Note: the PDK is modified. The flow below ran on ASAP7 with modified .lib files, in which the cells' delays, pin capacitances and power were randomly rescaled. The results are therefore not those of the original ASAP7. The other PDK files (.lef, .gds, wire RC) are unchanged.

**config.mk**
```make
export PLATFORM = asap7
export DESIGN_NAME = scan_pattern_applier_flat
export DESIGN_NICKNAME = d
export VERILOG_FILES = /design/src/rtl/scan_tb_pkg.sv /design/src/rtl/scan_pattern_applier_if.sv /design/src/rtl/scan_shift_engine.sv /design/src/rtl/scan_pattern_applier.sv /design/src/flat_wrapper.sv
export SDC_FILE = /design/constraint.sdc
export NUM_CORES = 2
export LEC_CHECK = 0
export ABC_CLOCK_PERIOD_IN_PS = 630
export BUFFER_PORTS_ARGS = -buffer_cell BUFx2_ASAP7_75t_R
export CORE_AREA = 0.5 0.5 33.2 33.4
export CORNER = TC
export CTS_BUF_LIST = BUFx4_ASAP7_75t_R
export CTS_CLUSTER_DIAMETER = 10
export DETAILED_ROUTE_END_ITERATION = 12
export DIE_AREA = 0 0 33.7 33.9
export MAX_ROUTING_LAYER = M5
export PLACE_DENSITY = 0.79
export SLEW_MARGIN = 0
export SYNTH_ARGS = -nofsm -noshare
export SYNTH_HDL_FRONTEND = slang
export SYNTH_SLANG_ARGS = --single-unit
export TC_NLDM_LIB_FILES = /design/modified/asap7sc7p5t_AO_RVT_TT_nldm_211120.lib /design/modified/asap7sc7p5t_INVBUF_RVT_TT_nldm_220122.lib /design/modified/asap7sc7p5t_OA_RVT_TT_nldm_211120.lib /design/modified/asap7sc7p5t_SIMPLE_RVT_TT_nldm_211120.lib /design/modified/asap7sc7p5t_SEQ_RVT_TT_nldm_220123.lib
```
**constraint.sdc**
```tcl
# times in ps, capacitances in fF
create_clock -name CK -period 630 [get_ports CK]
set_input_delay 126 -clock CK [delete_from_list [all_inputs] [get_ports CK]]
set_output_delay 126 -clock CK [all_outputs]
set_load 1 [all_outputs]
```
**src/rtl/scan_tb_pkg.sv**
```systemverilog
// rtl/scan_tb_pkg.sv - shared types and default geometry for the s5378 scan pattern applier
package scan_tb_pkg;

  localparam int DEF_CHAIN_LEN = 179;
  localparam int DEF_PI_W      = 35;
  localparam int DEF_PO_W      = 49;

  // Load and flush shifting are sequenced inside scan_shift_engine, so one state covers each.
  typedef enum logic [3:0] {
    ST_IDLE,
    ST_LOAD,
    ST_SETTLE1,
    ST_CAPT_PO,
    ST_CAPT_CK,
    ST_SETTLE2,
    ST_REPORT,
    ST_FLUSH,
    ST_FREPORT,
    ST_DONE
  } state_t;

  typedef struct packed {
    logic                     ck;
    logic                     si_cap;
    logic                     se_cap;
    logic                     last;
    logic [DEF_PI_W-1:0]      pi;
    logic [DEF_CHAIN_LEN-1:0] si_vec;
    logic [DEF_PO_W-1:0]      exp_po;
    logic [DEF_CHAIN_LEN-1:0] exp_so;
  } pattern_t;

endpackage

```
**src/rtl/scan_pattern_applier_if.sv**
```systemverilog
// rtl/scan_pattern_applier_if.sv - pattern input stream and result output stream bundle
interface scan_pattern_applier_if
  import scan_tb_pkg::*;
#(
  parameter int CHAIN_LEN = DEF_CHAIN_LEN,
  parameter int PI_W      = DEF_PI_W,
  parameter int PO_W      = DEF_PO_W,
  parameter int IDX_W     = 16
);

  logic                 pat_valid;
  logic                 pat_ready;
  logic                 pat_ck;
  logic                 pat_si_cap;
  logic                 pat_se_cap;
  logic                 pat_last;
  logic [PI_W-1:0]      pat_pi;
  logic [CHAIN_LEN-1:0] pat_si_vec;
  logic [PO_W-1:0]      pat_exp_po;
  logic [CHAIN_LEN-1:0] pat_exp_so;

  logic                 res_valid;
  logic                 res_ready;
  logic [IDX_W-1:0]     res_idx;
  logic [PO_W-1:0]      res_po_err;
  logic [CHAIN_LEN-1:0] res_so_err;
  logic [CHAIN_LEN-1:0] res_so;
  logic                 res_flush;

  modport master (
    output pat_valid, pat_ck, pat_si_cap, pat_se_cap, pat_last,
           pat_pi, pat_si_vec, pat_exp_po, pat_exp_so, res_ready,
    input  pat_ready, res_valid, res_idx, res_po_err, res_so_err,
           res_so, res_flush
  );

  modport slave (
    input  pat_valid, pat_ck, pat_si_cap, pat_se_cap, pat_last,
           pat_pi, pat_si_vec, pat_exp_po, pat_exp_so, res_ready,
    output pat_ready, res_valid, res_idx, res_po_err, res_so_err,
           res_so, res_flush
  );

endinterface

```
**src/rtl/scan_shift_engine.sv**
```systemverilog
// rtl/scan_shift_engine.sv - two-cycle-per-bit scan load/unload sequencer
module scan_shift_engine #(
  parameter int CHAIN_LEN = 179
) (
  input  logic                 CK,
  input  logic                 RST,
  input  logic                 start,
  input  logic                 zero_fill,
  input  logic [CHAIN_LEN-1:0] si_vec,
  input  logic                 dut_so,
  output logic                 busy,
  output logic                 last,
  output logic                 si,
  output logic                 ck_en,
  output logic [CHAIN_LEN-1:0] so_vec
);

  localparam int CW = (CHAIN_LEN > 1) ? $clog2(CHAIN_LEN) : 1;

  logic                 active_q;
  logic                 phase_c_q;
  logic                 zero_q;
  logic [CW-1:0]        cnt_q;
  logic [CHAIN_LEN-1:0] so_q;

  // Data phase samples test_so before the clock phase shifts the chain, so the
  // first bit unloaded lands in the MSB after CHAIN_LEN shifts.
  always_ff @(posedge CK) begin
    if (RST) begin
      active_q  <= 1'b0;
      phase_c_q <= 1'b0;
      zero_q    <= 1'b0;
      cnt_q     <= '0;
      so_q      <= '0;
    end else if (!active_q) begin
      if (start) begin
        active_q  <= 1'b1;
        phase_c_q <= 1'b0;
        zero_q    <= zero_fill;
        cnt_q     <= CW'(CHAIN_LEN - 1);
      end
    end else if (!phase_c_q) begin
      so_q      <= {so_q[CHAIN_LEN-2:0], dut_so};
      phase_c_q <= 1'b1;
    end else begin
      phase_c_q <= 1'b0;
      if (cnt_q == '0) begin
        active_q <= 1'b0;
      end else begin
        cnt_q <= cnt_q - 1'b1;
      end
    end
  end

  assign busy   = active_q;
  assign ck_en  = active_q && phase_c_q;
  assign last   = active_q && phase_c_q && (cnt_q == '0);
  assign si     = active_q && !zero_q && si_vec[cnt_q];
  assign so_vec = so_q;

endmodule

```
**src/rtl/scan_pattern_applier.sv**
```systemverilog
// rtl/scan_pattern_applier.sv - applies stored scan patterns to the s5378 core and grades responses
module scan_pattern_applier
  import scan_tb_pkg::*;
#(
  parameter int CHAIN_LEN  = DEF_CHAIN_LEN,
  parameter int PI_W       = DEF_PI_W,
  parameter int PO_W       = DEF_PO_W,
  parameter int SETTLE_CYC = 20,
  parameter int IDX_W      = 16
) (
  input  logic                  CK,
  input  logic                  RST,
  scan_pattern_applier_if.slave bus,
  output logic [PI_W-1:0]       dut_pi,
  output logic                  dut_si,
  output logic                  dut_se,
  output logic                  dut_ck_en,
  input  logic [PO_W-1:0]       dut_po,
  input  logic                  dut_so,
  output logic [IDX_W-1:0]      fault_cnt,
  output logic                  done
);

  localparam int SW = $clog2(SETTLE_CYC + 1);

  state_t               state_q, state_d;
  pattern_t             pat_q;
  logic [PO_W-1:0]      act_po_q;
  logic [IDX_W-1:0]     idx_q;
  logic [IDX_W-1:0]     fault_q;
  logic [SW-1:0]        wait_q;

  logic                 eng_start, eng_zero, eng_busy, eng_last, eng_si, eng_ck_en;
  logic [CHAIN_LEN-1:0] eng_so;
  logic                 handshake, in_settle, settle_done, mismatch;
  logic [PO_W-1:0]      po_err;
  logic [CHAIN_LEN-1:0] so_err;

  scan_shift_engine #(.CHAIN_LEN(CHAIN_LEN)) u_shift (
    .CK        (CK),
    .RST       (RST),
    .start     (eng_start),
    .zero_fill (eng_zero),
    .si_vec    (pat_q.si_vec),
    .dut_so    (dut_so),
    .busy      (eng_busy),
    .last      (eng_last),
    .si        (eng_si),
    .ck_en     (eng_ck_en),
    .so_vec    (eng_so)
  );

  assign handshake   = (state_q == ST_IDLE) && bus.pat_valid;
  assign in_settle   = (state_q == ST_SETTLE1) || (state_q == ST_SETTLE2);
  assign settle_done = (wait_q == SW'(SETTLE_CYC - 1));
  assign po_err      = act_po_q ^ pat_q.exp_po;
  assign so_err      = eng_so ^ pat_q.exp_so;
  assign mismatch    = (|po_err) || (|so_err);

  always_ff @(posedge CK) begin
    if (RST) begin
      state_q  <= ST_IDLE;
      pat_q    <= '0;
      act_po_q <= '0;
      idx_q    <= '0;
      fault_q  <= '0;
      wait_q   <= '0;
    end else begin
      state_q <= state_d;
      if (handshake) begin
        pat_q <= '{ck: bus.pat_ck, si_cap: bus.pat_si_cap, se_cap: bus.pat_se_cap,
                   last: bus.pat_last, pi: bus.pat_pi, si_vec: bus.pat_si_vec,
                   exp_po: bus.pat_exp_po, exp_so: bus.pat_exp_so};
      end
      if (state_q == ST_CAPT_PO) begin
        act_po_q <= dut_po;
      end
      wait_q <= (in_settle && !settle_done) ? wait_q + 1'b1 : '0;
      if (state_q == ST_REPORT && bus.res_ready) begin
        idx_q <= idx_q + 1'b1;
        if (mismatch && !(&fault_q)) begin
          fault_q <= fault_q + 1'b1;
        end
      end
    end
  end

  always_comb begin
    state_d        = state_q;
    eng_start      = 1'b0;
    eng_zero       = 1'b0;
    dut_si         = 1'b0;
    dut_se         = 1'b0;
    dut_ck_en      = 1'b0;
    bus.pat_ready  = 1'b0;
    bus.res_valid  = 1'b0;
    bus.res_flush  = 1'b0;
    bus.res_idx    = '0;
    bus.res_po_err = '0;
    bus.res_so_err = '0;
    bus.res_so     = '0;
    case (state_q)
      ST_IDLE: begin
        bus.pat_ready = !RST;
        if (bus.pat_valid) begin
          eng_start = 1'b1;
          state_d   = ST_LOAD;
        end
      end
      ST_LOAD: begin
        dut_se    = eng_busy;
        dut_si    = eng_si;
        dut_ck_en = eng_ck_en;
        if (eng_last) state_d = ST_SETTLE1;
      end
      ST_SETTLE1: begin
        dut_se = 1'b1;
        if (settle_done) state_d = ST_CAPT_PO;
      end
      ST_CAPT_PO: begin
        dut_si  = pat_q.si_cap;
        dut_se  = pat_q.se_cap;
        state_d = pat_q.ck ? ST_CAPT_CK : ST_SETTLE2;
      end
      ST_CAPT_CK: begin
        dut_si    = pat_q.si_cap;
        dut_se    = pat_q.se_cap;
        dut_ck_en = 1'b1;
        state_d   = ST_SETTLE2;
      end
      ST_SETTLE2: begin
        dut_si = pat_q.si_cap;
        dut_se = pat_q.se_cap;
        if (settle_done) state_d = ST_REPORT;
      end
      ST_REPORT: begin
        bus.res_valid  = 1'b1;
        bus.res_idx    = idx_q;
        bus.res_po_err = po_err;
        bus.res_so_err = so_err;
        bus.res_so     = eng_so;
        if (bus.res_ready) begin
          if (pat_q.last) begin
            eng_start = 1'b1;
            eng_zero  = 1'b1;
            state_d   = ST_FLUSH;
          end else begin
            state_d = ST_IDLE;
          end
        end
      end
      ST_FLUSH: begin
        dut_se    = eng_busy;
        dut_si    = eng_si;
        dut_ck_en = eng_ck_en;
        if (eng_last) state_d = ST_FREPORT;
      end
      ST_FREPORT: begin
        bus.res_valid = 1'b1;
        bus.res_flush = 1'b1;
        bus.res_idx   = idx_q;
        bus.res_so    = eng_so;
        if (bus.res_ready) state_d = ST_DONE;
      end
      ST_DONE: begin
        state_d = ST_DONE;
      end
      default: state_d = ST_IDLE;
    endcase
  end

  assign dut_pi    = pat_q.pi;
  assign fault_cnt = fault_q;
  assign done      = (state_q == ST_DONE);

endmodule

```
**src/flat_wrapper.sv**
```systemverilog
// flat-port wrapper written by rule: the top's interface ports become plain ports
module scan_pattern_applier_flat import scan_tb_pkg::*;
#(
  parameter int CHAIN_LEN  = DEF_CHAIN_LEN,
  parameter int PI_W       = DEF_PI_W,
  parameter int PO_W       = DEF_PO_W,
  parameter int SETTLE_CYC = 20,
  parameter int IDX_W      = 16
)
  (CK, RST, dut_pi, dut_si, dut_se, dut_ck_en, dut_po, dut_so, fault_cnt, done, bus_pat_valid, bus_pat_ck, bus_pat_si_cap, bus_pat_se_cap, bus_pat_last, bus_pat_pi, bus_pat_si_vec, bus_pat_exp_po, bus_pat_exp_so, bus_res_ready, bus_pat_ready, bus_res_valid, bus_res_idx, bus_res_po_err, bus_res_so_err, bus_res_so, bus_res_flush);
  scan_pattern_applier_if #(.CHAIN_LEN(CHAIN_LEN), .PI_W(PI_W), .PO_W(PO_W), .IDX_W(IDX_W)) bus_i ();
  input  logic CK;
  input  logic RST;
  output logic [PI_W-1:0] dut_pi;
  output logic dut_si;
  output logic dut_se;
  output logic dut_ck_en;
  input  logic [PO_W-1:0] dut_po;
  input  logic dut_so;
  output logic [IDX_W-1:0] fault_cnt;
  output logic done;
  input wire logic [$bits(bus_i.pat_valid)-1:0] bus_pat_valid;
  input wire logic [$bits(bus_i.pat_ck)-1:0] bus_pat_ck;
  input wire logic [$bits(bus_i.pat_si_cap)-1:0] bus_pat_si_cap;
  input wire logic [$bits(bus_i.pat_se_cap)-1:0] bus_pat_se_cap;
  input wire logic [$bits(bus_i.pat_last)-1:0] bus_pat_last;
  input wire logic [$bits(bus_i.pat_pi)-1:0] bus_pat_pi;
  input wire logic [$bits(bus_i.pat_si_vec)-1:0] bus_pat_si_vec;
  input wire logic [$bits(bus_i.pat_exp_po)-1:0] bus_pat_exp_po;
  input wire logic [$bits(bus_i.pat_exp_so)-1:0] bus_pat_exp_so;
  input wire logic [$bits(bus_i.res_ready)-1:0] bus_res_ready;
  output wire logic [$bits(bus_i.pat_ready)-1:0] bus_pat_ready;
  output wire logic [$bits(bus_i.res_valid)-1:0] bus_res_valid;
  output wire logic [$bits(bus_i.res_idx)-1:0] bus_res_idx;
  output wire logic [$bits(bus_i.res_po_err)-1:0] bus_res_po_err;
  output wire logic [$bits(bus_i.res_so_err)-1:0] bus_res_so_err;
  output wire logic [$bits(bus_i.res_so)-1:0] bus_res_so;
  output wire logic [$bits(bus_i.res_flush)-1:0] bus_res_flush;
  assign bus_i.pat_valid = bus_pat_valid;
  assign bus_i.pat_ck = bus_pat_ck;
  assign bus_i.pat_si_cap = bus_pat_si_cap;
  assign bus_i.pat_se_cap = bus_pat_se_cap;
  assign bus_i.pat_last = bus_pat_last;
  assign bus_i.pat_pi = bus_pat_pi;
  assign bus_i.pat_si_vec = bus_pat_si_vec;
  assign bus_i.pat_exp_po = bus_pat_exp_po;
  assign bus_i.pat_exp_so = bus_pat_exp_so;
  assign bus_i.res_ready = bus_res_ready;
  assign bus_pat_ready = bus_i.pat_ready;
  assign bus_res_valid = bus_i.res_valid;
  assign bus_res_idx = bus_i.res_idx;
  assign bus_res_po_err = bus_i.res_po_err;
  assign bus_res_so_err = bus_i.res_so_err;
  assign bus_res_so = bus_i.res_so;
  assign bus_res_flush = bus_i.res_flush;
  scan_pattern_applier #(.CHAIN_LEN(CHAIN_LEN), .PI_W(PI_W), .PO_W(PO_W), .SETTLE_CYC(SETTLE_CYC), .IDX_W(IDX_W)) u_core (.CK(CK), .RST(RST), .bus(bus_i), .dut_pi(dut_pi), .dut_si(dut_si), .dut_se(dut_se), .dut_ck_en(dut_ck_en), .dut_po(dut_po), .dut_so(dut_so), .fault_cnt(fault_cnt), .done(done));
endmodule
```
**asap7_excerpts/config.mk**
```make
# From asap7/config.mk (excerpt)
# A value set with ?= is a default, which the design's own settings replace.
export DONT_USE_CELLS          = *x1p*_ASAP7* *xp*_ASAP7*
export DONT_USE_CELLS          += SDF* ICG*
export MIN_ROUTING_LAYER       ?= M2
export MIN_CLK_ROUTING_LAYER   ?= M4
export MAX_ROUTING_LAYER       ?= M7
```
**asap7_excerpts/tech.lef**
```lef
# From asap7/lef/asap7_tech_1x_201209.lef (excerpt)
LAYER M2
  TYPE ROUTING ;
  DIRECTION HORIZONTAL ;
  WIDTH 0.018 ;
  PITCH 0.045 0.036 ;
END M2
LAYER M3
  TYPE ROUTING ;
  DIRECTION VERTICAL ;
  PITCH 0.036 ;
  WIDTH 0.018 ;
END M3
LAYER M4
  TYPE ROUTING ;
  DIRECTION HORIZONTAL ;
  PITCH 0.048 ;
  WIDTH 0.024 ;
END M4
LAYER M5
  TYPE ROUTING ;
  DIRECTION VERTICAL ;
  PITCH 0.048 ;
  WIDTH 0.024 ;
END M5
LAYER M6
  TYPE ROUTING ;
  DIRECTION HORIZONTAL ;
  PITCH 0.064 ;
  WIDTH 0.032 ;
END M6
LAYER M7
  TYPE ROUTING ;
  DIRECTION VERTICAL ;
  PITCH 0.064 ;
  WIDTH 0.032 ;
  TYPE ROUTING ;
  DIRECTION VERTICAL ;
END M7
# From asap7/lef/asap7sc7p5t_28_R_1x_220121a.lef (excerpt)
SITE asap7sc7p5t
  CLASS CORE ;
  SIZE 0.054 BY 0.270 ;
END asap7sc7p5t
```
**asap7_excerpts/setRC.tcl**
```tcl
# From asap7/setRC.tcl (excerpt)
# kohm/um and fF/um, for estimates until the routed wires are extracted.
set_layer_rc -layer M2 -resistance 4.62311E-02 -capacitance 1.84542E-01
set_layer_rc -layer M3 -resistance 3.63251E-02 -capacitance 1.53955E-01
set_layer_rc -layer M4 -resistance 2.03083E-02 -capacitance 1.89434E-01
set_layer_rc -layer M5 -resistance 1.93005E-02 -capacitance 1.71593E-01
set_layer_rc -layer M6 -resistance 1.18619E-02 -capacitance 1.76146E-01
set_layer_rc -layer M7 -resistance 1.25311E-02 -capacitance 1.47030E-01
set_wire_rc -signal -resistance 3.23151E-02 -capacitance 1.73323E-01
set_wire_rc -clock -resistance 5.13971E-02 -capacitance 1.44549E-01
```
**asap7_excerpts/modified/cells.lib**
```liberty
/* modified .lib: these are not the original PDK's values */
/* An excerpt, not the whole library; the values are the modified ones that the flow read. It holds,
   for a selection of cell families, the type with the most instances after synthesis. Some cells of
   the worst setup path after layout are included. Delay tables are given for some arcs of that
   path, cut to the rows and columns near its slews and loads. Of an arc's conditions, only those
   that set its delay on the path are kept. The other tables are samples, cut to their first index
   points. Units and nominal conditions, the same in each file, are given once. Other cells,
   attributes and tables are omitted. */
/* /design/modified/asap7sc7p5t_AO_RVT_TT_nldm_211120.lib (modified) */
library (asap7sc7p5t_AO_RVT_TT_nldm_211120) {
  delay_model : table_lookup;
  capacitive_load_unit (1,ff);
  leakage_power_unit : "1pW";
  time_unit : "1ps";
  voltage_unit : "1V";
  nom_voltage : 0.7;
  lu_table_template (delay_template_7x7_x1) {
    variable_1 : input_net_transition;
    variable_2 : total_output_net_capacitance;
  }
  cell (AO21x1_ASAP7_75t_R) {
    area : 0.08748;
    leakage_power () {
      value : 61.8798;
    }
    pin (Y) {
      direction : output;
      function : "(A1 * A2) + (B)";
    }
    pin (A1) {
      direction : input;
      capacitance : 0.572706;
    }
    pin (A2) {
      direction : input;
      capacitance : 0.587121;
    }
    pin (B) {
      direction : input;
      capacitance : 0.587859;
    }
  }
  cell (AO32x1_ASAP7_75t_R) {
    area : 0.11664;
    pin (Y) {
      direction : output;
      function : "(A1 * A2 * A3) + (B1 * B2)";
      timing () {
        related_pin : "A1";
        timing_sense : positive_unate;
        timing_type : combinational;
        when : "(A2 * A3 * B1 * !B2)";
        cell_fall (delay_template_7x7_x1) {
          index_1 ("5, 10, 20");
          index_2 ("1.44, 2.88");
          values ( \
            "47.8383, 56.8519", \
            "49.7657, 58.7852", \
            "53.6476, 62.6584" \
          );
        }
      }
    }
    pin (A1) {
      direction : input;
      capacitance : 0.517471;
    }
    pin (A2) {
      direction : input;
      capacitance : 0.429378;
    }
    pin (A3) {
      direction : input;
      capacitance : 0.479287;
    }
    pin (B1) {
      direction : input;
      capacitance : 0.456343;
    }
    pin (B2) {
      direction : input;
      capacitance : 0.413167;
    }
  }
}
/* /design/modified/asap7sc7p5t_INVBUF_RVT_TT_nldm_220122.lib (modified) */
library (asap7sc7p5t_INVBUF_RVT_TT_nldm_211120) {
  lu_table_template (delay_template_7x7_x1) {
    variable_1 : input_net_transition;
    variable_2 : total_output_net_capacitance;
  }
  power_lut_template (power_template_7x7_x1) {
    variable_1 : input_transition_time;
    variable_2 : total_output_net_capacitance;
  }
  cell (BUFx2_ASAP7_75t_R) {
    area : 0.0729;
    leakage_power () {
      value : 87.3126;
    }
    pin (Y) {
      direction : output;
      function : "A";
      internal_power () {
        related_pin : "A";
        rise_power (power_template_7x7_x1) {
          index_1 ("5, 10, 20");
          index_2 ("1.44, 2.88, 5.76");
          values ( \
            "0.177269, 0.185746, 0.193401", \
            "0.173551, 0.181324, 0.189993", \
            "0.165812, 0.170775, 0.176341" \
          );
        }
      }
    }
    pin (A) {
      direction : input;
      capacitance : 0.395366;
    }
  }
  cell (BUFx3_ASAP7_75t_R) {
    area : 0.08748;
    pin (Y) {
      direction : output;
      function : "A";
      timing () {
        related_pin : "A";
        timing_sense : positive_unate;
        timing_type : combinational;
        cell_fall (delay_template_7x7_x1) {
          index_1 ("20, 40");
          index_2 ("1.44, 2.88, 5.76");
          values ( \
            "31.9326, 35.1428, 40.5606", \
            "40.9315, 44.3085, 49.906" \
          );
        }
      }
    }
    pin (A) {
      direction : input;
      capacitance : 0.465897;
    }
  }
  cell (INVx1_ASAP7_75t_R) {
    area : 0.04374;
    leakage_power () {
      value : 25.5794;
    }
    pin (Y) {
      direction : output;
      function : "!A";
      timing () {
        related_pin : "A";
        timing_sense : negative_unate;
        timing_type : combinational;
        cell_fall (delay_template_7x7_x1) {
          index_1 ("40, 80");
          index_2 ("1.44, 2.88, 5.76");
          values ( \
            "14.4363, 19.9124, 28.3897", \
            "19.2115, 26.8892, 38.1854" \
          );
        }
      }
    }
    pin (A) {
      direction : input;
      capacitance : 0.458747;
    }
  }
}
/* /design/modified/asap7sc7p5t_OA_RVT_TT_nldm_211120.lib (modified) */
library (asap7sc7p5t_OA_RVT_TT_nldm_211120) {
  lu_table_template (delay_template_7x7_x1) {
    variable_1 : input_net_transition;
    variable_2 : total_output_net_capacitance;
  }
  power_lut_template (power_template_7x7_x1) {
    variable_1 : input_transition_time;
    variable_2 : total_output_net_capacitance;
  }
  cell (OA211x2_ASAP7_75t_R) {
    area : 0.11664;
    leakage_power () {
      value : 115.666;
    }
    pin (Y) {
      direction : output;
      function : "(A1 * B * C) + (A2 * B * C)";
      timing () {
        related_pin : "B";
        timing_sense : positive_unate;
        timing_type : combinational;
        when : "(A1 * A2 * C)";
        cell_fall (delay_template_7x7_x1) {
          index_1 ("20, 40, 80");
          index_2 ("1.44, 2.88, 5.76");
          values ( \
            "34.1154, 37.5352, 43.0036", \
            "40.5686, 43.9431, 49.4549", \
            "52.409, 55.877, 61.3657" \
          );
        }
      }
      internal_power () {
        related_pin : "C";
        when : "(!A1 * A2 * B)";
        rise_power (power_template_7x7_x1) {
          index_1 ("5, 10");
          index_2 ("1.44, 2.88");
          values ( \
            "0.184276, 0.190328", \
            "0.182345, 0.188535" \
          );
        }
      }
    }
    pin (A1) {
      direction : input;
      capacitance : 0.361188;
    }
    pin (A2) {
      direction : input;
      capacitance : 0.382512;
    }
    pin (B) {
      direction : input;
      capacitance : 0.291421;
    }
    pin (C) {
      direction : input;
      capacitance : 0.299296;
    }
  }
}
/* /design/modified/asap7sc7p5t_SIMPLE_RVT_TT_nldm_211120.lib (modified) */
library (asap7sc7p5t_SIMPLE_RVT_TT_nldm_211120) {
  lu_table_template (delay_template_7x7_x1) {
    variable_1 : input_net_transition;
    variable_2 : total_output_net_capacitance;
  }
  cell (AND2x2_ASAP7_75t_R) {
    area : 0.08748;
    leakage_power () {
      value : 65.9058;
    }
    pin (Y) {
      direction : output;
      function : "(A * B)";
      timing () {
        related_pin : "A";
        timing_sense : positive_unate;
        timing_type : combinational;
        cell_fall (delay_template_7x7_x1) {
          index_1 ("10, 20, 40");
          index_2 ("11.52, 23.04");
          values ( \
            "32.4016, 47.6802", \
            "35.2787, 50.5818", \
            "40.7882, 56.0947" \
          );
        }
      }
    }
    pin (A) {
      direction : input;
      capacitance : 0.488159;
    }
    pin (B) {
      direction : input;
      capacitance : 0.531585;
    }
  }
  cell (NAND2x1_ASAP7_75t_R) {
    area : 0.08748;
    leakage_power () {
      value : 58.3907;
    }
    pin (Y) {
      direction : output;
      function : "(!A) + (!B)";
      timing () {
        related_pin : "A";
        timing_sense : negative_unate;
        timing_type : combinational;
        cell_rise (delay_template_7x7_x1) {
          index_1 ("5, 10");
          index_2 ("0.72, 1.44, 2.88");
          values ( \
            "13.8015, 17.7439, 25.4333", \
            "16.083, 20.1548, 27.8185" \
          );
        }
      }
    }
    pin (A) {
      direction : input;
      capacitance : 0.712932;
    }
    pin (B) {
      direction : input;
      capacitance : 0.713038;
    }
  }
  cell (NOR2x1_ASAP7_75t_R) {
    area : 0.08748;
    leakage_power () {
      value : 27.9014;
    }
    pin (Y) {
      direction : output;
      function : "(!A * !B)";
      timing () {
        related_pin : "A";
        timing_sense : negative_unate;
        timing_type : combinational;
        cell_rise (delay_template_7x7_x1) {
          index_1 ("5, 10, 20");
          index_2 ("0.72, 1.44, 2.88");
          values ( \
            "9.68598, 12.614, 18.3823", \
            "11.2552, 14.2064, 20.0046", \
            "13.7466, 17.0305, 22.8599" \
          );
        }
      }
    }
    pin (A) {
      direction : input;
      capacitance : 1.07146;
    }
    pin (B) {
      direction : input;
      capacitance : 1.08838;
    }
  }
  cell (OR2x2_ASAP7_75t_R) {
    area : 0.08748;
    leakage_power () {
      value : 69.0856;
    }
    pin (Y) {
      direction : output;
      function : "(A) + (B)";
    }
    pin (A) {
      direction : input;
      capacitance : 0.354702;
    }
    pin (B) {
      direction : input;
      capacitance : 0.364535;
    }
  }
  cell (OR5x1_ASAP7_75t_R) {
    area : 0.11664;
    pin (Y) {
      direction : output;
      function : "(A) + (B) + (C) + (D) + (E)";
      timing () {
        related_pin : "E";
        timing_sense : positive_unate;
        timing_type : combinational;
        cell_fall (delay_template_7x7_x1) {
          index_1 ("10, 20, 40");
          index_2 ("0.72, 1.44, 2.88");
          values ( \
            "44.6689, 49.009, 56.0034", \
            "46.4782, 50.8233, 57.812", \
            "49.5796, 53.9378, 60.9166" \
          );
        }
      }
    }
    pin (A) {
      direction : input;
      capacitance : 0.361663;
    }
    pin (B) {
      direction : input;
      capacitance : 0.328767;
    }
    pin (C) {
      direction : input;
      capacitance : 0.327604;
    }
    pin (D) {
      direction : input;
      capacitance : 0.328045;
    }
    pin (E) {
      direction : input;
      capacitance : 0.354161;
    }
  }
  cell (XOR2x2_ASAP7_75t_R) {
    area : 0.16038;
    leakage_power () {
      value : 105.29;
    }
    pin (Y) {
      direction : output;
      function : "(A * !B) + (!A * B)";
      timing () {
        related_pin : "A";
        timing_sense : positive_unate;
        timing_type : combinational;
        when : "!B";
        cell_rise (delay_template_7x7_x1) {
          index_1 ("5, 10, 20");
          index_2 ("1.44, 2.88, 5.76");
          values ( \
            "20.1577, 23.5763, 29.4353", \
            "21.2133, 24.6296, 30.4885", \
            "23.1706, 26.571, 32.4094" \
          );
        }
      }
    }
    pin (A) {
      direction : input;
      capacitance : 0.810337;
    }
    pin (B) {
      direction : input;
      capacitance : 0.855387;
    }
  }
}
/* /design/modified/asap7sc7p5t_SEQ_RVT_TT_nldm_220123.lib (modified) */
library (asap7sc7p5t_SEQ_RVT_TT_nldm_220123) {
  lu_table_template (delay_template_7x7) {
    variable_1 : input_net_transition;
    variable_2 : total_output_net_capacitance;
  }
  power_lut_template (passive_power_template_7x1) {
    variable_1 : input_transition_time;
  }
  cell (DFFHQNx1_ASAP7_75t_R) {
    area : 0.2916;
    leakage_power () {
      value : 121.761;
    }
    pin (QN) {
      direction : output;
      function : "IQN";
    }
    pin (CLK) {
      direction : input;
      capacitance : 0.370294;
      internal_power () {
        when : "(!D * !QN)";
        fall_power (passive_power_template_7x1) {
          index_1 ("5, 10, 20");
          values ( \
            "0.723035, 0.71871, 0.711278" \
          );
        }
      }
    }
    pin (D) {
      direction : input;
      capacitance : 0.435881;
    }
    ff (IQN,IQNN) {
      clocked_on : "CLK";
      next_state : "!D";
    }
  }
  cell (DFFHQNx2_ASAP7_75t_R) {
    area : 0.30618;
    pin (QN) {
      direction : output;
      function : "IQN";
      timing () {
        related_pin : "CLK";
        timing_sense : non_unate;
        timing_type : rising_edge;
        cell_rise (delay_template_7x7) {
          index_1 ("20, 40");
          index_2 ("11.52, 23.04, 46.08");
          values ( \
            "74.8765, 95.7516, 135.021", \
            "79.4866, 100.362, 139.637" \
          );
        }
      }
    }
    pin (CLK) {
      direction : input;
      capacitance : 0.37039;
    }
    pin (D) {
      direction : input;
      capacitance : 0.436043;
    }
    ff (IQN,IQNN) {
      clocked_on : "CLK";
      next_state : "!D";
    }
  }
}
```
# results with the modified .lib
==> Yosys cells after proc, flatten, opt, wreduce, memory -nomap -nowiden <==
Index checks and enable logic that the tools add are counted.
{ "classes": {"add_sub_neg": 4, "order_cmp": 1, "n_eq_ne": 19, "n_mux": 38, "bitwise": 5, "reduce_logical": 29} }
{ "ops": {"columns": ["cell", "count"], "rows": [
  ["two-way mux 179 bit", 2],
  ["OR reduction 179 bit", 1],
  ["XOR 179 bit", 1],
  ["two-way mux 49 bit", 1],
  ["OR reduction 49 bit", 1],
  ["XOR 49 bit", 1],
  ["one-hot mux 4 bit (10 select lines)", 1],
  ["adder 16 x 1 -> 16 bit, second input constant", 2],
  ["two-way mux 8 bit", 4],
  ["two-way mux 4 bit", 7],
  ["== test 4 x 3 -> 1 bit, second input constant", 4],
  ["two-way mux 1 bit", 16],
  ["two-way mux 16 bit", 1],
  ["AND reduction 16 bit", 1],
  ["inequality test 2 x 1 -> 1 bit, second input constant", 5],
  ["< comparator 8 x 9 -> 1 bit, second input constant", 1],
  ["binary-select mux 1 bit (select 8 bit)", 1],
  ["== test 4 x 2 -> 1 bit, second input constant", 2],
  ["== test 4 bit, second input constant", 2],
  ["logical AND 1 bit", 8],
  ["logical NOT 8 bit", 1],
  ["inequality test 2 bit, second input constant", 4],
  ["subtractor 8 x 1 -> 8 bit, second input constant", 1],
  ["AND reduction 7 bit", 1],
  ["15 further kinds", 27]
]} }
{ "word_totals": {"ff_bits": 726, "inputBits": 500, "out_inout_bits": 481} }

==> Depth between registers and ports, before layout <==
{ "logic_depth": {"word_depth": 5, "depth_mapped": 11} }

==> By module <==
A second synthesis with hierarchy kept.
{ "hier_totals": {"cells_unflattened": 4907, "hier_area_um2": 587.312} }
{ "modules_own_cells": {"columns": ["mod", "instances", "cells_per_inst", "area_each_um2", "seq_area_each_um2"], "rows": [
  ["scan_pattern_applier", 1, 3512, 431.014, 156.298],
  ["scan_shift_engine", 1, 1395, 156.298, 55.404]
]} }

==> Worst setup path after synthesis <==
Ideal clock, no wire load.
{ "synth_timing": {"path_kind": "register to output", "start": "register u_core.u_shift.cnt_q[0]", "end": "output dut_si", "arrival_ps": 394.9, "t_required_ps": 504.0, "slack_ps": 109.1, "stages_incl_launch_ff": 10, "n_path_buf": 3, "cell_sequence": "DFFHQNx1 > BUFx3 > BUFx2 > BUFx2 > OA211x2 > OR5x1 > AO32x1 > OR4x1 > AND5x1 > AO32x1"} }
{ "synth_between": {"elab_chain_len": 4} }
{ "synth_rtl": {"columns": ["item", "line_no", "source"], "rows": [
  ["from (decl)", "scan_shift_engine.sv:23", "logic [CW-1:0] cnt_q;"],
  ["from (signal assigned)", "scan_shift_engine.sv:40", "cnt_q <= CW'(CHAIN_LEN - 1);"],
  ["from (signal assigned)", "scan_shift_engine.sv:50", "cnt_q <= cnt_q - 1'b1;"],
  ["binary-select mux 1 bit (select 8 bit)", "scan_shift_engine.sv:58", "assign si = active_q && !zero_q && si_vec[cnt_q];"],
  ["two-way mux 1 bit (implied by the code)", "scan_shift_engine.sv:58", null],
  ["logical AND 1 bit", "scan_shift_engine.sv:58", null],
  ["one-hot mux 1 bit (2 select lines)", "scan_pattern_applier.sv:102", "case (state_q)"],
  ["to (decl)", "flat_wrapper.sv:15", "output logic dut_si;"]
]} }
Every way passes these cells. The select of a mux whose other input is x is not followed.

==> Worst setup path in the final report <==
{ "layout_timing": {"start": "register u_core.u_shift.cnt_q[2]", "end": "output dut_si"} }
Same word-level chain as after synthesis.

==> Cells and area after synthesis, for the excerpt's cell types <==
{ "synth_cell_usage": {"columns": ["cell_type", "count", "area_um2"], "rows": [
  ["BUFx2", 1033, 75.306],
  ["OA211x2", 749, 87.363],
  ["DFFHQNx1", 726, 211.702],
  ["NAND2x1", 675, 59.049],
  ["AND2x2", 405, 35.429],
  ["INVx1", 324, 14.172],
  ["XOR2x2", 193, 30.953],
  ["OR2x2", 121, 10.585],
  ["NOR2x1", 106, 9.273],
  ["AO21x1", 57, 4.986],
  ["OR5x1", 14, 1.633],
  ["AO32x1", 2, 0.233],
  ["BUFx3", 2, 0.175],
  ["types not in the excerpt (18)", 247, 28.256],
  ["total", 4654, 569.116]
]} }

==> Slew, load and delay along the final worst setup path <==
Extracted parasitics: loads include the wires, and delays are computed at the effective capacitance, not at the whole load.
{ "layout_path_start": {"path_kind": "register to output", "launch_clock_arrival_ps": 175.2} }
{ "layout_path_arcs": {"columns": ["cell_type", "pins", "edges", "input_wire_delay_ps", "input_transition_ps", "load_cap_fF", "cell_delay_ps", "t_out_ps"], "rows": [
  ["DFFHQNx2", "CLK -> QN", "rise -> rise", 0.0, 23.7, 12.85, 77.1, 252.3],
  ["INVx1", "A -> Y", "rise -> fall", 2.4, 63.4, 4.69, 30.1, 284.8],
  ["AND2x2", "A -> Y", "fall -> fall", 0.6, 38.5, 11.86, 38.0, 323.4],
  ["OA211x2", "B -> Y", "fall -> fall", 5.3, 43.5, 0.45, 39.3, 368.0],
  ["OR5x1", "E -> Y", "fall -> fall", 0.0, 10.3, 0.88, 45.6, 413.7],
  ["AO32x1", "A3 -> Y", "fall -> fall", 0.1, 16.9, 1.36, 57.4, 471.1],
  ["OR4x1", "D -> Y", "fall -> fall", 0.3, 25.7, 0.63, 38.4, 509.8],
  ["AND5x1", "E -> Y", "fall -> fall", 0.1, 12.9, 0.79, 21.2, 531.0],
  ["AO32x1", "A1 -> Y", "fall -> fall", 0.1, 7.8, 1.97, 52.1, 583.2],
  ["BUFx3", "A -> Y", "fall -> fall", 0.5, 33.5, 1.44, 37.9, 621.6]
]} }
{ "layout_path_end": {"arrival_ps": 621.8, "t_required_ps": 504.0, "slack_ps": -117.8} }

# results with the modified .lib
==> flow_summary.ini <==
[run_status]
status = finished with violations
violations = slew limit, setup timing

[flow_run]
max_cap_viol_count = 0

[setup_path]
r2r-start = u_core.state_q[3]
cp_num_buf_inv = 2
startpoint_type = flop
cpPeakStageDelay_ps = 77
cpMostUsedCell = AO32x1
crit_chain = INVx1, AND2x2, OA211x2, OR5x1, AO32x1, OR4x1, AND5x1, AO32x1, BUFx3
worst_ep_required_time_ps = 504
crit_type = reg -> out
critPathMaxFanout = 17
cp_data_arrival_time_ps = 622
critical_path.top_delay_family = compound AO/OA/AOI/OAI gates
cp-end-kind = output pin
crit_start = u_core.u_shift.cnt_q[2]
critPathSlowestCell = DFFHQNx2

[pwr]
p_seq_frac = 0.441
p_comb_frac = 0.398
ir_worst_vdd_uv = 4980
p_int_mw = 4.72
p_per_area_nw_per_um2 = 9440
p_leak_nw = 382
pwr-share-clk = 0.161
switchingPower_mw = 1.69
netSwitchingFraction = 0.263

[die]
start_util = 0.534
die_h_um = 33.9
design.die.area_um2 = 1140
num_rows = 121
fp.dieW_um = 33.7
ios = 981
design.core.area_um2 = 1070

[yosys]
synth-seq-area-share = 0.372
synth_cells = 4654
yosysWarnings = 1
yosysTopAreaCellShare = 0.372
ys_ff_latch = 726
synth_area_leaders = DFFHQNx1 37%, OA211x2 15%, BUFx2 13%
ys_types = 31
syn_nets = 5154
syn_avg_cell_area_um2 = 0.122
synth_top_area_cell = DFFHQNx1
syn_area_um2 = 569

[global_route]
grt_pass1_wl_um = 23000
first_global_vias = 41300
grt_max_degree = 123
overflow = 0
grt_use_total = 0.206

[routing]
wire_per_inst_um = 2.58
wl_um = 15800
dr_wl_m3_um = 7580
drtIter0Drc = 1254
avgViaCountPerCell = 7.33
ant_nets = 0
vias = 45000
drc = 0
wl_m2_um = 5280
m4_length_um = 2090
dr.pass1.iters = 4

[timing]
whs_ps = 26.7
relSlewSlack = -0.253
min_period_ps = 748
rsz0062_at_grt = yes
fin_skew_ps = 16.4
tightestPinTransition_ps = 401
max_freq_ghz = 1.34
fin_ws_ps = -118
final_max_slew_viol_count = 90
final_hold_viol_count = 0
fin_crit_sh = 1.19
setup_viol = 1

[clock_network]
cts_buffers = 148
cts_root_buf = BUFx4
cts.sinks = 726
clock_tree.buffer_depth = 3
cts.clk_slew.worst_paths_ps = 24
clkLatencyLatePin_ps = 179
cts_tree = built
cts_max_level = 4

[placement]
dp_hpwl_um = 10500
pre_cts_slack_ps = 20.2
io_buffers = 980
place_congestion = 0.686

[finish]
final_cell_mix = 1,858 x BUFx2, 749 x OA211x2, 720 x DFFHQNx1
multi_input_area_um2 = 268
syn2layout_area_growth_pct = 19.3
drive_gt1_frac = 0.644
num-nets-final = 6243
final_common_cell = BUFx2
regArea_um2 = 212
fillers = 4568
antennaDiodeCount = 0

[hold_path]
min_path_type = in -> reg
hp-start = bus_pat_pi[23]
[stage by stage]
| step | cells | TNS (ps) | total power [mW] | instance area, um2 | utilization |
|---|---|---|---|---|---|
| after floorplan | 4654 | 0 | 5.27 | 569 | - |
| after global placement | 4955 | 0 | 5.24 | 582 | 0.546 |
| after detailed placement | 4955 | 0 | 5.26 | 582 | 0.546 |
| after CTS | 6108 | -136 | 6.33 | 674 | 0.633 |
| after global routing | 6138 | -217 | 6.56 | 679 | 0.637 |
| final | 6138 | -118 | 6.41 | 679 | 0.637 |
[layout make-up]
type | instances | share of cell area
multi-input combinational | 2568 | 0.395
sequential | 726 | 0.312
clock inverter | 47 | 0.00432
timing repair buffer | 1973 | 0.225
timing repair inverter | 2 | 0.000258
inverter | 324 | 0.0212
clock buffer | 195 | 0.0293
tap | 303 | 0.0130
[kinds of logic (layout without fill, tap and decap cells)]
family | after synthesis | count (layout) | share of synthesized area
simple gates | 1479 | 1479 | 0.232
buf+inv | 1360 | 2541 | 0.158
compound gates | 855 | 855 | 0.173
flops | 726 | 726 | 0.372
xor+xnor | 234 | 234 | 0.0659
[tightest hold or removal path: cells and delay by family]
kind,cells,cell delay (ps)
and+or+nand+nor,1,17
AOI/OAI and AO/OA,1,18
buffers and inverters,2,42
[synthesized netlist by cell type (all sizes together)]
library cell	number
AND2	405
AND3	41
AND4	16
AND5	8
AO21	57
AO211	1
AO22	5
AO221	4
AO32	2
AOI21	11
AOI211	1
AOI221	1
BUF	1036
DFFHQN	726
INV	324
NAND2	675
NAND3	1
NOR2	106
NOR3	6
OA21	15
OA211	749
OAI21	8
OAI22	1
OR2	121
OR3	27
OR4	59
OR5	14
XNOR2	41
XOR2	193
[per-layer routing]
| metal | part of all wire | vias to the layer above | global-route usage |
|---|---|---|---|
| M2 | 0.33 | 23500 | 0.342 |
| M4 | 0.13 | 889 | 0.0603 |
| M3 | 0.48 | 3867 | 0.318 |
| M5 | 0.055 | 0 | 0.0539 |
| M1 | - | 16800 | - |
| M6 | 0 | 0 | - |
| M7 | 0 | - | - |
[state kept, by name (all words and copies together) (netlist names)]
| signal | count |
|---|---|
| u_core.dut_pi | 35 |
| u_core.u_shift.busy | 1 |
| u_core.wait_q | 5 |
| u_core.state_q | 4 |
| u_core.u_shift.so_vec | 179 |
| u_core.act_po_q | 49 |
| u_core.u_shift.cnt_q | 8 |
| u_core.fault_cnt | 16 |
| u_core.pat_q | 411 |
| u_core.u_shift.phase_c_q | 1 |
| u_core.idx_q | 16 |
| u_core.u_shift.zero_q | 1 |
[power by group through the flow]
stage / combinational [mW] / sequential, mW / clock, mW
floorplan: 2.43 / 2.84 / 0
global placement: 2.34 / 2.90 / 0
detailed placement: 2.36 / 2.90 / 0
CTS: 2.48 / 2.82 / 1.03
global route: 2.63 / 2.85 / 1.09
finish: 2.55 / 2.83 / 1.03
[worst paths after layout]
kind	to	slack, ps	cells past startpoint
min	u_core.dut_pi[23]	27	4
max	dut_si	-118	9
min reg2reg	u_core.wait_q[0]	55	1
max reg2reg	u_core.pat_q[346]	149	7
[repair_timing]
item / in CTS / in global routing
pin swaps: 3 / 7
endpoints found under the setup margin: 310 / 299
setup buffers: 5 / 4
gates cloned: 16 / 5
hold endpoints to repair: 502 / 21
hold buffers: 890 / 21
gates resized for setup: 56 / 63
No activity file was read; power rests on OpenSTA's default activity.
